<file path="src/rtl/dmem_arbiter_if.sv">
`timescale 1ns/1ps
// CPU and DMA request groups plus the single RAM port of the stage-three data memory arbiter.
// slave = arbiter side; master = requesters and RAM side.
interface dmem_arbiter_if #(
  parameter int A_WIDTH = 8,
  parameter int D_WIDTH = 8
);
  logic               cpu_req;
  logic               cpu_we;
  logic [A_WIDTH-1:0] cpu_addr;
  logic [D_WIDTH-1:0] cpu_wdata;
  logic [D_WIDTH-1:0] cpu_rdata;
  logic               cpu_done;
  logic               d_odv;

  logic               dma_req;
  logic               dma_we;
  logic [A_WIDTH-1:0] dma_addr;
  logic [D_WIDTH-1:0] dma_wdata;
  logic [D_WIDTH-1:0] dma_rdata;
  logic               dma_done;

  logic [A_WIDTH-1:0] ram_addr;
  logic [D_WIDTH-1:0] ram_wdata;
  logic               ram_we;
  logic               ram_re;
  logic [D_WIDTH-1:0] ram_rdata;
  logic               busy;

  modport slave (
    input  cpu_req, cpu_we, cpu_addr, cpu_wdata,
    output cpu_rdata, cpu_done, d_odv,
    input  dma_req, dma_we, dma_addr, dma_wdata,
    output dma_rdata, dma_done,
    output ram_addr, ram_wdata, ram_we, ram_re, busy,
    input  ram_rdata
  );

  modport master (
    output cpu_req, cpu_we, cpu_addr, cpu_wdata,
    input  cpu_rdata, cpu_done, d_odv,
    output dma_req, dma_we, dma_addr, dma_wdata,
    input  dma_rdata, dma_done,
    input  ram_addr, ram_wdata, ram_we, ram_re, busy,
    output ram_rdata
  );
endinterface

</file>
<file path="src/rtl/dmem_arbiter.sv">
`timescale 1ns/1ps
// CPU/DMA arbiter for the 256x8 data RAM: write done 2 cycles, read done 3 cycles after the IDLE sample.
// No backpressure: requesters hold req until their done pulse; DMEM_ARB_RR_EN selects round-robin ties over fixed CPU priority.
module dmem_arbiter #(
  parameter int A_WIDTH = 8,
  parameter int D_WIDTH = 8
`ifndef DMEM_ARB_RR_EN
  ,
  parameter int STARVE_LIMIT = 3
`endif
) (
  input  logic          g_clk,
  input  logic          g_clr,
  dmem_arbiter_if.slave bus
);

  localparam logic [1:0] S_IDLE  = 2'd0;
  localparam logic [1:0] S_ISSUE = 2'd1;
  localparam logic [1:0] S_WAIT  = 2'd2;
  localparam logic [1:0] S_DONE  = 2'd3;

  localparam logic OWN_CPU = 1'b0;
  localparam logic OWN_DMA = 1'b1;

  logic [1:0]         state;
  logic [1:0]         state_nxt;
  logic               owner;
  logic               grant_vld;
  logic               grant_dma;
  logic               arb_en;
  logic               lat_we;
  logic [A_WIDTH-1:0] lat_addr;
  logic [D_WIDTH-1:0] lat_wdata;
  logic [D_WIDTH-1:0] cpu_rdata_q;
  logic [D_WIDTH-1:0] dma_rdata_q;

  assign grant_vld = bus.cpu_req | bus.dma_req;
  assign arb_en    = (state == S_IDLE) && grant_vld;

`ifdef DMEM_ARB_RR_EN
  // Remembers who was served last; reset says DMA so the CPU takes the first tie.
  logic rr_last_dma;

  always_comb begin
    grant_dma = bus.dma_req;
    if (bus.cpu_req && bus.dma_req) begin
      grant_dma = !rr_last_dma;
    end
  end

  always_ff @(posedge g_clk or negedge g_clr) begin
    if (!g_clr) begin
      rr_last_dma <= 1'b1;
    end else if (arb_en) begin
      rr_last_dma <= grant_dma;
    end
  end
`else
  localparam logic [3:0] LIMIT = 4'(STARVE_LIMIT);

  logic [3:0] starve_cnt;

  always_comb begin
    grant_dma = bus.dma_req;
    if (bus.cpu_req && bus.dma_req) begin
      grant_dma = (starve_cnt == LIMIT);
    end
  end

  // Counts ties the DMA lost since its last grant; saturates so the escape stays armed.
  always_ff @(posedge g_clk or negedge g_clr) begin
    if (!g_clr) begin
      starve_cnt <= 4'd0;
    end else if (arb_en && bus.dma_req) begin
      if (grant_dma) begin
        starve_cnt <= 4'd0;
      end else if (starve_cnt != LIMIT) begin
        starve_cnt <= starve_cnt + 4'd1;
      end
    end
  end
`endif

  always_comb begin
    state_nxt = state;
    case (state)
      S_IDLE:  if (grant_vld) state_nxt = S_ISSUE;
      S_ISSUE: state_nxt = lat_we ? S_DONE : S_WAIT;
      S_WAIT:  state_nxt = S_DONE;
      S_DONE:  state_nxt = S_IDLE;
      default: state_nxt = S_IDLE;
    endcase
  end

  always_ff @(posedge g_clk or negedge g_clr) begin
    if (!g_clr) begin
      state     <= S_IDLE;
      owner     <= OWN_CPU;
      lat_we    <= 1'b0;
      lat_addr  <= '0;
      lat_wdata <= '0;
    end else begin
      state <= state_nxt;
      if (arb_en) begin
        owner     <= grant_dma ? OWN_DMA : OWN_CPU;
        lat_we    <= grant_dma ? bus.dma_we    : bus.cpu_we;
        lat_addr  <= grant_dma ? bus.dma_addr  : bus.cpu_addr;
        lat_wdata <= grant_dma ? bus.dma_wdata : bus.cpu_wdata;
      end
    end
  end

  // Read data lands one cycle after the strobe, so WAIT's exiting edge is the capture point.
  always_ff @(posedge g_clk or negedge g_clr) begin
    if (!g_clr) begin
      cpu_rdata_q <= '0;
      dma_rdata_q <= '0;
    end else if (state == S_WAIT) begin
      if (owner == OWN_DMA) begin
        dma_rdata_q <= bus.ram_rdata;
      end else begin
        cpu_rdata_q <= bus.ram_rdata;
      end
    end
  end

  assign bus.ram_addr  = lat_addr;
  assign bus.ram_wdata = lat_wdata;
  assign bus.ram_we    = (state == S_ISSUE) &&  lat_we;
  assign bus.ram_re    = (state == S_ISSUE) && !lat_we;
  assign bus.busy      = (state != S_IDLE);

  assign bus.cpu_done  = (state == S_DONE) && (owner == OWN_CPU);
  assign bus.dma_done  = (state == S_DONE) && (owner == OWN_DMA);
  assign bus.cpu_rdata = cpu_rdata_q;
  assign bus.dma_rdata = dma_rdata_q;

  // Stall qualifier for the controller: low while a CPU access is outstanding.
  assign bus.d_odv     = !bus.cpu_req || bus.cpu_done;

endmodule

</file>
<file path="src/flat_wrapper.sv">
// flat-port wrapper written by rule: the top's interface ports become plain ports
module dmem_arbiter_flat 
#(
  parameter int A_WIDTH = 8,
  parameter int D_WIDTH = 8

  ,
  parameter int STARVE_LIMIT = 3

)
  (g_clk, g_clr, bus_cpu_req, bus_cpu_we, bus_cpu_addr, bus_cpu_wdata, bus_cpu_rdata, bus_cpu_done, bus_d_odv, bus_dma_req, bus_dma_we, bus_dma_addr, bus_dma_wdata, bus_dma_rdata, bus_dma_done, bus_ram_addr, bus_ram_wdata, bus_ram_we, bus_ram_re, bus_busy, bus_ram_rdata);
  dmem_arbiter_if #(.A_WIDTH(A_WIDTH), .D_WIDTH(D_WIDTH)) bus_i ();
  input  logic g_clk;
  input  logic g_clr;
  input wire logic [$bits(bus_i.cpu_req)-1:0] bus_cpu_req;
  input wire logic [$bits(bus_i.cpu_we)-1:0] bus_cpu_we;
  input wire logic [$bits(bus_i.cpu_addr)-1:0] bus_cpu_addr;
  input wire logic [$bits(bus_i.cpu_wdata)-1:0] bus_cpu_wdata;
  output wire logic [$bits(bus_i.cpu_rdata)-1:0] bus_cpu_rdata;
  output wire logic [$bits(bus_i.cpu_done)-1:0] bus_cpu_done;
  output wire logic [$bits(bus_i.d_odv)-1:0] bus_d_odv;
  input wire logic [$bits(bus_i.dma_req)-1:0] bus_dma_req;
  input wire logic [$bits(bus_i.dma_we)-1:0] bus_dma_we;
  input wire logic [$bits(bus_i.dma_addr)-1:0] bus_dma_addr;
  input wire logic [$bits(bus_i.dma_wdata)-1:0] bus_dma_wdata;
  output wire logic [$bits(bus_i.dma_rdata)-1:0] bus_dma_rdata;
  output wire logic [$bits(bus_i.dma_done)-1:0] bus_dma_done;
  output wire logic [$bits(bus_i.ram_addr)-1:0] bus_ram_addr;
  output wire logic [$bits(bus_i.ram_wdata)-1:0] bus_ram_wdata;
  output wire logic [$bits(bus_i.ram_we)-1:0] bus_ram_we;
  output wire logic [$bits(bus_i.ram_re)-1:0] bus_ram_re;
  output wire logic [$bits(bus_i.busy)-1:0] bus_busy;
  input wire logic [$bits(bus_i.ram_rdata)-1:0] bus_ram_rdata;
  assign bus_i.cpu_req = bus_cpu_req;
  assign bus_i.cpu_we = bus_cpu_we;
  assign bus_i.cpu_addr = bus_cpu_addr;
  assign bus_i.cpu_wdata = bus_cpu_wdata;
  assign bus_cpu_rdata = bus_i.cpu_rdata;
  assign bus_cpu_done = bus_i.cpu_done;
  assign bus_d_odv = bus_i.d_odv;
  assign bus_i.dma_req = bus_dma_req;
  assign bus_i.dma_we = bus_dma_we;
  assign bus_i.dma_addr = bus_dma_addr;
  assign bus_i.dma_wdata = bus_dma_wdata;
  assign bus_dma_rdata = bus_i.dma_rdata;
  assign bus_dma_done = bus_i.dma_done;
  assign bus_ram_addr = bus_i.ram_addr;
  assign bus_ram_wdata = bus_i.ram_wdata;
  assign bus_ram_we = bus_i.ram_we;
  assign bus_ram_re = bus_i.ram_re;
  assign bus_busy = bus_i.busy;
  assign bus_i.ram_rdata = bus_ram_rdata;
  dmem_arbiter #(.A_WIDTH(A_WIDTH), .D_WIDTH(D_WIDTH), .STARVE_LIMIT(STARVE_LIMIT)) u_core (.g_clk(g_clk), .g_clr(g_clr), .bus(bus_i));
endmodule
</file>
<file path="config.mk">
export PLATFORM = asap7
export DESIGN_NAME = dmem_arbiter_flat
export DESIGN_NICKNAME = d
export VERILOG_FILES = /design/src/rtl/dmem_arbiter_if.sv /design/src/rtl/dmem_arbiter.sv /design/src/flat_wrapper.sv
export SDC_FILE = /design/constraint.sdc
export NUM_CORES = 1
export LEC_CHECK = 0
export BUFFER_PORTS_ARGS = -buffer_cell BUFx2_ASAP7_75t_R
export CAP_MARGIN = 20
export CELL_PAD_IN_SITES_DETAIL_PLACEMENT = 1
export CELL_PAD_IN_SITES_GLOBAL_PLACEMENT = 1
export CORE_MARGIN = 1.2
export CORE_UTILIZATION = 35
export CORNER = TC
export DETAILED_ROUTE_END_ITERATION = 12
export MAX_ROUTING_LAYER = M5
export PLACE_DENSITY = 0.82
export SYNTH_ARGS = -nofsm -noshare
export SYNTH_HDL_FRONTEND = slang
export SYNTH_SLANG_ARGS = --single-unit
</file>
<file path="constraint.sdc">
# times in ps, capacitances in fF
create_clock -name g_clk -period 230 [get_ports g_clk]
set_input_delay 46 -clock g_clk [delete_from_list [all_inputs] [get_ports g_clk]]
set_output_delay 46 -clock g_clk [all_outputs]
set_load 10 [all_outputs]
</file>
# Word level (Yosys, flattened, before mapping)
# Index checks and enable logic that the tools add are counted.
dict set report classes {
  addsub 1
  n_eq_ne 6
  n_mux 10
  n_bitwise 2
  reduce_logical 16
}
# operator n
set ops {}
lappend ops {{two-way mux 8 bit} 2}
lappend ops {{two-way mux 4 bit} 2}
lappend ops {{one-hot mux 2 bit (4 select lines)} 1}
lappend ops {{logical AND 1 bit} 7}
lappend ops {{AND reduction 2 bit} 3}
lappend ops {{adder 4 x 1 -> 4 bit (second input constant)} 1}
lappend ops {{equality test 2 bit (second input constant)} 2}
lappend ops {{equality test 4 x 2 -> 1 bit (second input constant)} 1}
lappend ops {{two-way mux 1 bit} 4}
lappend ops {{!= test 4 x 2 -> 1 bit (second input constant)} 1}
lappend ops {{nonzero test 2 bit} 2}
lappend ops {{equality test 2 x 1 -> 1 bit (second input constant)} 1}
lappend ops {{logical NOT 1 bit} 2}
lappend ops {{logical NOT 2 bit} 1}
lappend ops {{two-way mux 2 bit} 1}
lappend ops {{!= test 2 x 1 -> 1 bit (second input constant)} 1}
lappend ops {{logical OR 1 bit} 1}
lappend ops {{inverter 1 bit} 1}
lappend ops {{OR 1 bit} 1}
dict set report word_totals {
  register_bits 40
  input_bits 46
  out_inout_bits 38
  wordCells 43
}

# Depth between registers and ports, before layout
# Gate-level depths: netlist of the first run.
dict set report depth {
  word_depth 4
  ltp_mapped 7
  depth_no_buf 4
}

# Least setup slack after synthesis of the first run
# No wires, ideal clock.
dict set report synth_path {
  path_kind {reg-to-output}
  startpoint {register u_core.state[1]}
  endpoint {output bus_d_odv}
  arrival_time_ps 245.7
  required_ps 184.0
  path_slack_ps -61.7
  stages_incl_launch_ff 6
  path_buffers 2
  path_cell_list {DFFASRHQNx1 -> BUFx6f -> INVx1 -> BUFx2 -> AND3x1 -> OR2x2}
}
dict set report synth_via {
  elab_chain_len 3
}
# item line_no
set synth_rtl {}
lappend synth_rtl {{start, declared} dmem_arbiter.sv:25} ;# logic [1:0] state;
lappend synth_rtl {{start signal, assigned} dmem_arbiter.sv:103} ;# state <= state_nxt;
lappend synth_rtl {{equality test 2 bit} dmem_arbiter.sv:133} ;# assign bus.cpu_done = (state == S_DONE) && (owner == OWN_CPU);
lappend synth_rtl {{logical AND 1 bit} dmem_arbiter.sv:133}
lappend synth_rtl {{named net bus_cpu_done} flat_wrapper.sv:20} ;# output wire logic [$bits(bus_i.cpu_done)-1:0] bus_cpu_done;
lappend synth_rtl {{logical OR 1 bit} dmem_arbiter.sv:139} ;# assign bus.d_odv = !bus.cpu_req || bus.cpu_done;
lappend synth_rtl {{end, declared} flat_wrapper.sv:21} ;# output wire logic [$bits(bus_i.d_odv)-1:0] bus_d_odv;
# The timed path passes the listed nets, and every way through them passes these cells.

# Worst setup path in the final report of the first run
dict set report layout_path {
  startpoint {register u_core.state[1]}
  endpoint {output bus_d_odv}
}
dict set report layout_via {
  elab_chain_len 3
}
# item line_no
set layout_rtl {}
lappend layout_rtl {{equality test 2 bit} dmem_arbiter.sv:133}
lappend layout_rtl {{logical AND 1 bit} dmem_arbiter.sv:133}
lappend layout_rtl {{logical OR 1 bit} dmem_arbiter.sv:139}
# Every way passes these cells.

==> summary.txt, run 1 <==
Post-DRT Antenna Nets = 0
DP Wirelength = 556 um
placed cell area = 38.7 sq um
Mapped Area = 28.4 sq um
Fmax = 3640 MHz
first-pass GRT wire length = 1.13 mm
count of yosys warnings during synthesis = 1
critical path peak fanout = 5
row count = 32
sequential area share after synthesis = 0.535
fin crit period = 275 ps
fin nets = 389
diodes inserted = 0
Synth area leader = DFFASRHQNx1
Area growth syn-to-layout = 52.4%
cells after synthesis = 188
wire per inst = 1.98 um
Slew Limit Fails = 0
Crit. End Element = output pin
starting density of the core = 0.368
Worst EP required = 184 ps
slack of the critical path = -45.0 ps
critical path class = register to output pin
Final Hold Vio Count = 0
largest net degree at the start of global routing = 41
total wire length = 804 um
Clk pwr share = 0.071
# Max-Cap Violations = 0
post-layout instance area = 43.2 sq um
hold_ws = 8.47 ps
Ports = 84
share of cells above drive strength 1 = 0.466
GP Congestion = 0.573
die width = 11.4 um
pre-CTS WS = 3.69 ps
outcome = complete, but fails checks
ys flop type = DFFASRHQNx1
CTS tree = built
port bufs = 83
max_slew headroom = 0.443
total track usage = 0.0873
Area contributors post-synth = DFFASRHQNx1, AO221x2, NOR2x1, AO21x1, INVx1
clk buf depth = 2
vias in the first global route = 2279
Seq cells post-synth = 40
Mean Syn Cell Area = 0.151 sq um
switching power total = 0.000748 W
gr ovfl total = 0
Die H = 11.4 um
VDD IR max = 7.85 mV
Finish-stage setup viols = 24
cts bufs inserted = 5
CTS clk-pin slew, worst paths = 37 ps
DR iter-0 viols = 82
Pint = 0.000795 W
skew final = 4.86 ps
Tot Pwr = 0.00154 W
worst slew pin tran = 178 ps
Detailed Routing Iterations Pass 1 = 4
Die ar. = 130 sq um
fin crit share = 1.20
CTS sink cnt = 40
Reg power frac = 0.261
CTS Hold Bufs = 0
core outline area = 77.0 sq um
Comb pwr share = 0.667
DRC Markers = 0
power per cell area = 35700 nW/um^2
Leakage = 31.7 nW
Clk Tree Root Cell = BUFx2
Netlist cell types = 25
violated checks = negative setup slack
post-synth top area share = 0.535
Hold WC Path Type = primary input to register
critical path arrival = 229 ps
H-tree depth = 2
asr flop ratio synth = 1.00
Startpoint Class = register
Vias = 2343
Vias/cell = 5.76
Fillers = 554
Skew-Pair Late Insertion Delay = 53 ps
Sw Share = 0.485
RSZ-0062 raised after global routing = yes
## power by group through the flow
stage / Clock [W] / Combinational, W / Sequential, W
detailed placement: 0 / 0.000883 / 0.000413
global placement: 0 / 0.000875 / 0.000411
finish: 0.000110 / 0.00103 / 0.000403
global route: 0.000116 / 0.00107 / 0.000410
floorplan: 0 / 0.000703 / 0.000410
CTS: 0.000111 / 0.000955 / 0.000407
## layer usage
metal	routed length (um)	vias to the layer above	GRT usage	share of wire
M1	-	886	-	-
M2	296	1263	0.141	0.37
M3	381	162	0.129	0.47
M4	102	32	0.0418	0.13
M5	24	0	0.0179	0.030
M6	0	0	-	0
M7	0	-	-	0
## state kept, by name, summed over array words and instances (netlist names)
signal	count
u_core.bus.ram_addr	8
u_core.starve_cnt	4
u_core.owner	1
u_core.state	2
u_core.bus.cpu_rdata	8
u_core.bus.ram_wdata	8
u_core.bus.dma_rdata	8
u_core.lat_we	1
## cell usage after synthesis, types with 2 or more instances
master       count
DFFASRHQNx1     40
AND4x1           8
AO21x1          21
NOR2x1          28
BUFx3            3
AO221x2         17
BUFx6f           4
INVx1           40
BUFx2            3
AND3x1           6
OR3x1            3
NAND2x1          2
## metrics by stage
step,util,setup TNS (ps),cells
floorplan,-,-17.6,227
global placement,0.503,0,379
detailed placement,0.503,0,379
CTS,0.534,-256,392
global route,0.561,-503,407
finish,0.561,-299,407
## logic make-up after synthesis
| logic type | synth area share |
|---|---|
| and+or+nand+nor | 0.168 |
| other | 0.00154 |
| DFF | 0.535 |
| buffers and inverters | 0.102 |
| xor gates and xnor gates | 0.0175 |
| AOI/OAI and AO/OA | 0.176 |
## cell usage in the layout (no fill, tap or decap)
master,Yosys,routed
OR2x6,0,1
INVx2,0,1
AND5x2,0,1
NAND2x2,0,1
NAND2x1,2,1
AND2x2,1,1
AND3x4,0,4
AOI221x1,1,1
TIEHIx1,1,40
BUFx12f,0,4
AOI21x1,1,1
AND3x1,6,1
AND3x2,0,1
AND4x1,8,8
OR4x1,1,1
NOR2x2,1,2
NOR2x1,28,27
BUFx6f,4,13
XOR2x2,1,1
BUFx3,3,26
BUFx2,3,81
INVx1,40,38
AO21x1,21,21
XOR2x1,1,1
XNOR2x2,1,1
OR3x1,3,3
BUFx10,0,1
DFFASRHQNx1,40,40
BUFx4f,0,1
INVx3,1,2
OA211x2,1,1
AO221x2,17,17
## cell type report
class | count | area, sq um | area share
multi-input cells | 96 | 11.1 | 0.257
tie cells | 40 | 1.75 | 0.0405
inverters | 41 | 1.87 | 0.0432
clock buffers | 7 | 0.642 | 0.0148
flip-flops and latches | 40 | 15.2 | 0.351
well taps | 64 | 1.87 | 0.0432
repair buffers | 119 | 10.8 | 0.250
## final timing paths
kind                                              start                      end  slack [ps]  cells after the start
worst min register to register  u_core.bus.dma_rdata[4]  u_core.bus.dma_rdata[4]          69                      2
worst min-delay path                   bus_ram_rdata[3]  u_core.bus.cpu_rdata[3]           8                      2
max in group asynchronous                         g_clr  u_core.bus.dma_rdata[7]         172                      1
worst max register to register          u_core.state[0]  u_core.bus.ram_wdata[6]          -8                      4
min in group asynchronous                         g_clr  u_core.bus.ram_wdata[0]          20                      1
worst max-delay path                    u_core.state[1]                bus_d_odv         -45                      5
## critical path: stages (launching register included)
cell         delay [ps]
DFFASRHQNx1          71
BUFx6f               26
INVx3                 8
AND3x4               27
OR2x6                23
BUFx12f              18
## what timing repair did
action                                  4_1_cts  5_1_grt
gates resized for setup                      35       17
pin swaps                                     6       14
cloned                                        1        6
endpoints found under the setup margin       13       41
setup buffers                                 5        9
hold endpoints to repair                      0        0
Power figures use the tool's default switching activity.
==> run 2, diff against run 1 <==
--- a/config.mk
+++ b/config.mk
@@ -15,6 +15,7 @@
 export DETAILED_ROUTE_END_ITERATION = 12
 export MAX_ROUTING_LAYER = M5
 export PLACE_DENSITY = 0.82
+export SETUP_SLACK_MARGIN = 2.0
 export SYNTH_ARGS = -nofsm -noshare
 export SYNTH_HDL_FRONTEND = slang
 export SYNTH_SLANG_ARGS = --single-unit
==> summary.txt, run 2 (synthesized netlist as in run 1, its figures left out) <==
Clk pwr share = 0.068
fin nets = 399
vias in the first global route = 2313
commonest cells after routing, fill and taps aside = BUFx2, BUFx3, DFFASRHQNx1, TIEHIx1, INVx1
Area growth syn-to-layout = 55.5%
pre-CTS WS = 3.69 ps
critical path peak fanout = 5
skew final = 4.82 ps
CTS tree = built
worst slew pin tran = 178 ps
Critical R2R Capture = u_core.bus.ram_wdata[5]
r2r worst-path depth = 6
M3 usage = 0.137
outcome = complete, but fails checks
max_slew headroom = 0.445
H-tree depth = 2
Finish-stage setup viols = 26
Vias/cell = 5.78
Startpoint Class = register
Post-DRT Antenna Nets = 0
first-pass GRT wire length = 1.18 mm
HP Start = bus_ram_rdata[0]
switching power total = 0.000760 W
Skew-Pair Late Insertion Delay = 52 ps
Finished Core Util = 0.573
# Max-Cap Violations = 0
slack of the critical path = -44.4 ps
total track usage = 0.0915
M2 Use GR = 0.150
Fillers = 575
CTS sink cnt = 40
DP Wirelength = 556 um
Pint = 0.000840 W
Final Hold Vio Count = 0
gr ovfl total = 0
Sw Share = 0.475
die width = 11.4 um
Slew Limit Fails = 0
Register Area = 15.2 sq um
multi-input logic area = 11.0 sq um
Hold WC Path Type = primary input to register
DR iter-0 viols = 91
Die ar. = 130 sq um
starting density of the core = 0.368
hold_ws = 8.79 ps
Detailed Routing Iterations Pass 1 = 4
fin crit share = 1.19
Critical Path Start = u_core.state[1]
Layout Cells excl Fill = 417
power per cell area = 36300 nW/um^2
Vias = 2410
busiest layer in global routing = M2
critical path arrival = 228 ps
violated checks = negative setup slack
critical path class = register to output pin
Reg power frac = 0.250
most common cell after layout, fill and taps aside = BUFx2
Endpoint, Worst Hold = u_core.bus.cpu_rdata[0]
Crit. End Element = output pin
row count = 32
r2r setup slk = -13 ps
port bufs = 83
GP Congestion = 0.573
hold path depth = 2
largest net degree at the start of global routing = 41
Fmax = 3640 MHz
Worst EP required = 184 ps
clk buf depth = 2
VDD IR max = 7.91 mV
wire per inst = 1.94 um
core outline area = 77.0 sq um
CTS clk-pin slew, worst paths = 36 ps
r2r startpoint = u_core.state[0]
fin crit period = 274 ps
Ports = 84
cts bufs inserted = 5
Die H = 11.4 um
diodes inserted = 0
share of cells above drive strength 1 = 0.479
Post-Place Cells = 379
M4 Usage GRT = 0.0392
Leakage = 32.7 nW
Clk Tree Root Cell = BUFx2
DRC Markers = 0
total wire length = 811 um
Comb pwr share = 0.682
RSZ-0062 raised after global routing = yes
-- run 2: timing repair --
item,4_1_cts,5_1_grt
setup buffers,7,19
pin swaps,4,14
hold buffers,0,0
gates cloned,5,0
endpoints found under the setup margin,30,55
gates resized for setup,40,14
-- run 2: final cells by class --
cell class / instances / share of cell area
Clock buffer: 7 / 0.0146
Inverter: 41 / 0.0427
Multi-Input combinational cell: 96 / 0.250
Sequential cell: 40 / 0.344
Tap cell: 64 / 0.0423
Tie cell: 40 / 0.0397
Timing Repair Buffer: 129 / 0.267
-- run 2: stage by stage --
| step | total power, W | cell area [sq um] | setup TNS [ps] |
|---|---|---|---|
| floorplan | 0.00111 | 30.3 | -17.6 |
| global placement | 0.00129 | 38.7 | 0 |
| detailed placement | 0.00130 | 38.7 | 0 |
| CTS | 0.00150 | 41.6 | -338 |
| global route | 0.00165 | 44.1 | -628 |
| finish | 0.00160 | 44.1 | -406 |
-- run 2: how the worst max path moves through the flow --
stage                                    endpoint  depth (start not counted)
after floorplan              u_core.starve_cnt[2]                          6
after global placement               bus_dma_done                          4
after detailed placement  u_core.bus.cpu_rdata[7]                          7
after CTS                              bus_ram_re                          4
after global routing                   bus_ram_re                          4
final                                   bus_d_odv                          5
-- run 2: worst max-delay path, stage by stage (launching register included) --
cell,delay (ps)
DFFASRHQNx1,70
BUFx6f,26
INVx3,9
AND3x4,28
OR2x6,23
BUFx12f,18
-- run 2: power by group through the flow --
stage                     Clock (W)  Combinational, W  Sequential [W]
after detailed placement          0          0.000883        0.000413
after global placement            0          0.000875        0.000411
after global routing       0.000116           0.00113        0.000406
after CTS                  0.000111          0.000981        0.000407
after floorplan                   0          0.000703        0.000410
final                      0.000109           0.00109        0.000400
-- run 2: layer usage --
metal | vias to the layer above | wire length [um]
M7 | - | 0
M1 | 906 | -
M3 | 177 | 392
M6 | 0 | 0
M2 | 1299 | 288
M5 | 0 | 25
M4 | 28 | 105
==> run 3, diff against run 2 <==
--- a/config.mk
+++ b/config.mk
@@ -5,7 +5,7 @@
 export SDC_FILE = /design/constraint.sdc
 export NUM_CORES = 1
 export LEC_CHECK = 0
-export BUFFER_PORTS_ARGS = -buffer_cell BUFx2_ASAP7_75t_R
+export BUFFER_PORTS_ARGS = -buffer_cell BUFx3_ASAP7_75t_R
 export CAP_MARGIN = 20
 export CELL_PAD_IN_SITES_DETAIL_PLACEMENT = 1
 export CELL_PAD_IN_SITES_GLOBAL_PLACEMENT = 1
@@ -16,6 +16,7 @@
 export MAX_ROUTING_LAYER = M5
 export PLACE_DENSITY = 0.82
 export SETUP_SLACK_MARGIN = 2.0
+export SLEW_MARGIN = 20
 export SYNTH_ARGS = -nofsm -noshare
 export SYNTH_HDL_FRONTEND = slang
 export SYNTH_SLANG_ARGS = --single-unit
==> summary.txt, run 3 (synthesized netlist as in run 1, its figures left out) <==
outcome = complete, but fails checks
max_slew headroom = 0.614
CTS tree = built
power per cell area = 35700 nW/um^2
most common cell after layout, fill and taps aside = BUFx3
Startpoint Class = register
port bufs = 83
Post-Place Cells = 378
critical path class = register to output pin
cell mode on critical path = BUFx6f
largest net degree at the start of global routing = 41
Ports = 84
H-tree depth = 2
row count = 32
RSZ-0062 raised after global routing = yes
critical path arrival = 230 ps
pre-CTS WS = 3.99 ps
Detailed Routing Iterations Pass 1 = 4
share of cells above drive strength 1 = 0.448
fin crit period = 276 ps
cts bufs inserted = 5
wire per inst = 1.81 um
Hold WC Path Type = primary input to register
CTS sink cnt = 40
Finish-stage setup viols = 6
worst slew pin tran = 124 ps
critical path peak fanout = 4
Die ar. = 130 sq um
Post-DRT Antenna Nets = 0
starting density of the core = 0.368
DP Wirelength = 543 um
GP Congestion = 0.552
total wire length = 729 um
commonest cells after routing, fill and taps aside = BUFx3, DFFASRHQNx1, TIEHIx1, INVx1, NOR2x1
Skew-Pair Late Insertion Delay = 57 ps
VDD IR max = 8.58 mV
slack of the critical path = -46.2 ps
Die H = 11.4 um
# Max-Cap Violations = 0
Layout Cells excl Fill = 403
Area growth syn-to-layout = 52.2%
fin crit share = 1.20
Fillers = 565
Clk Tree Root Cell = BUFx2
slowest stage delay, CP = 68 ps
core outline area = 77.0 sq um
die width = 11.4 um
multi-input logic area = 10.7 sq um
Crit. End Element = output pin
gr ovfl total = 0
total track usage = 0.0845
Tot Pwr = 0.00154 W
Worst EP required = 184 ps
vias in the first global route = 2325
Leakage = 32.2 nW
DR iter-0 viols = 115
DRC Markers = 0
clk buf depth = 2
Register Area = 15.2 sq um
diodes inserted = 0
worst path cell trace = BUFx3 > BUFx6f > OR3x1 > INVx2 > BUFx6f
fin nets = 384
Final Hold Vio Count = 0
Vias = 2307
first-pass GRT wire length = 1.11 mm
hold_ws = 4.66 ps
Slew Limit Fails = 0
violated checks = negative setup slack
Fmax = 3620 MHz
Slowest-stage cell, CP = DFFASRHQNx1
skew final = 7.44 ps
CTS clk-pin slew, worst paths = 37 ps
Vias/cell = 5.72
==> run 3: power by group <==
part           internal, W  switching, W  total [W]
registers         0.000338     0.0000630   0.000401
clock network    0.0000530     0.0000692   0.000122
logic             0.000417      0.000601    0.00102
total             0.000809      0.000733    0.00154
==> run 3: stage by stage <==
step	instance area [sq um]	util	TNS, ps
floorplan	30.3	-	-17.6
global placement	39.8	0.517	0
detailed placement	39.8	0.517	0
CTS	41.3	0.537	-236
global route	43.2	0.561	-309
finish	43.2	0.561	-234
==> run 3: worst max-delay path: cells and delay by family, from the launching register on <==
kind | cells | cell delay (ps)
simple gates | 1 | 29
buf+inv | 4 | 78
flops | 1 | 68
==> run 3: path summary, 6_finish.rpt <==
path | slack (ps) | start | depth (start not counted) | endpoint
worst max-delay path | -46 | u_core.state[1] | 5 | bus_dma_done
worst min-delay path | 5 | bus_ram_rdata[1] | 2 | u_core.bus.cpu_rdata[1]
worst max register to register | 4 | u_core.state[0] | 5 | u_core.starve_cnt[2]
worst min register to register | 68 | u_core.bus.dma_rdata[3] | 2 | u_core.bus.dma_rdata[3]
max in group asynchronous | 177 | g_clr | 2 | u_core.state[1]
min in group asynchronous | 12 | g_clr | 2 | u_core.bus.ram_wdata[2]
==> run 3: metal layers <==
layer	track usage	vias up	wire length, um
M7	-	-	0
M6	-	0	0
M5	0.0207	0	27
M4	0.0427	34	90
M3	0.121	151	335
M2	0.136	1244	275
M1	-	878	-
==> run 3: repair_timing <==
item | 4_1_cts | 5_1_grt
cloned | 0 | 1
hold buffers | 0 | 2
setup buffers | 2 | 12
gates resized for setup | 15 | 18
setup endpoints to repair | 14 | 31
endpoints found under the hold margin | 0 | 4
pin swaps | 1 | 4
==> run 3: layout make-up <==
cell class,count,share of cell area
tie,40,0.0405
tap,64,0.0432
clock inverter,1,0.00169
inverter,41,0.0429
clock buffer,7,0.0166
timing repair buffer,114,0.257
sequential,40,0.351
multi-input combinational,96,0.247
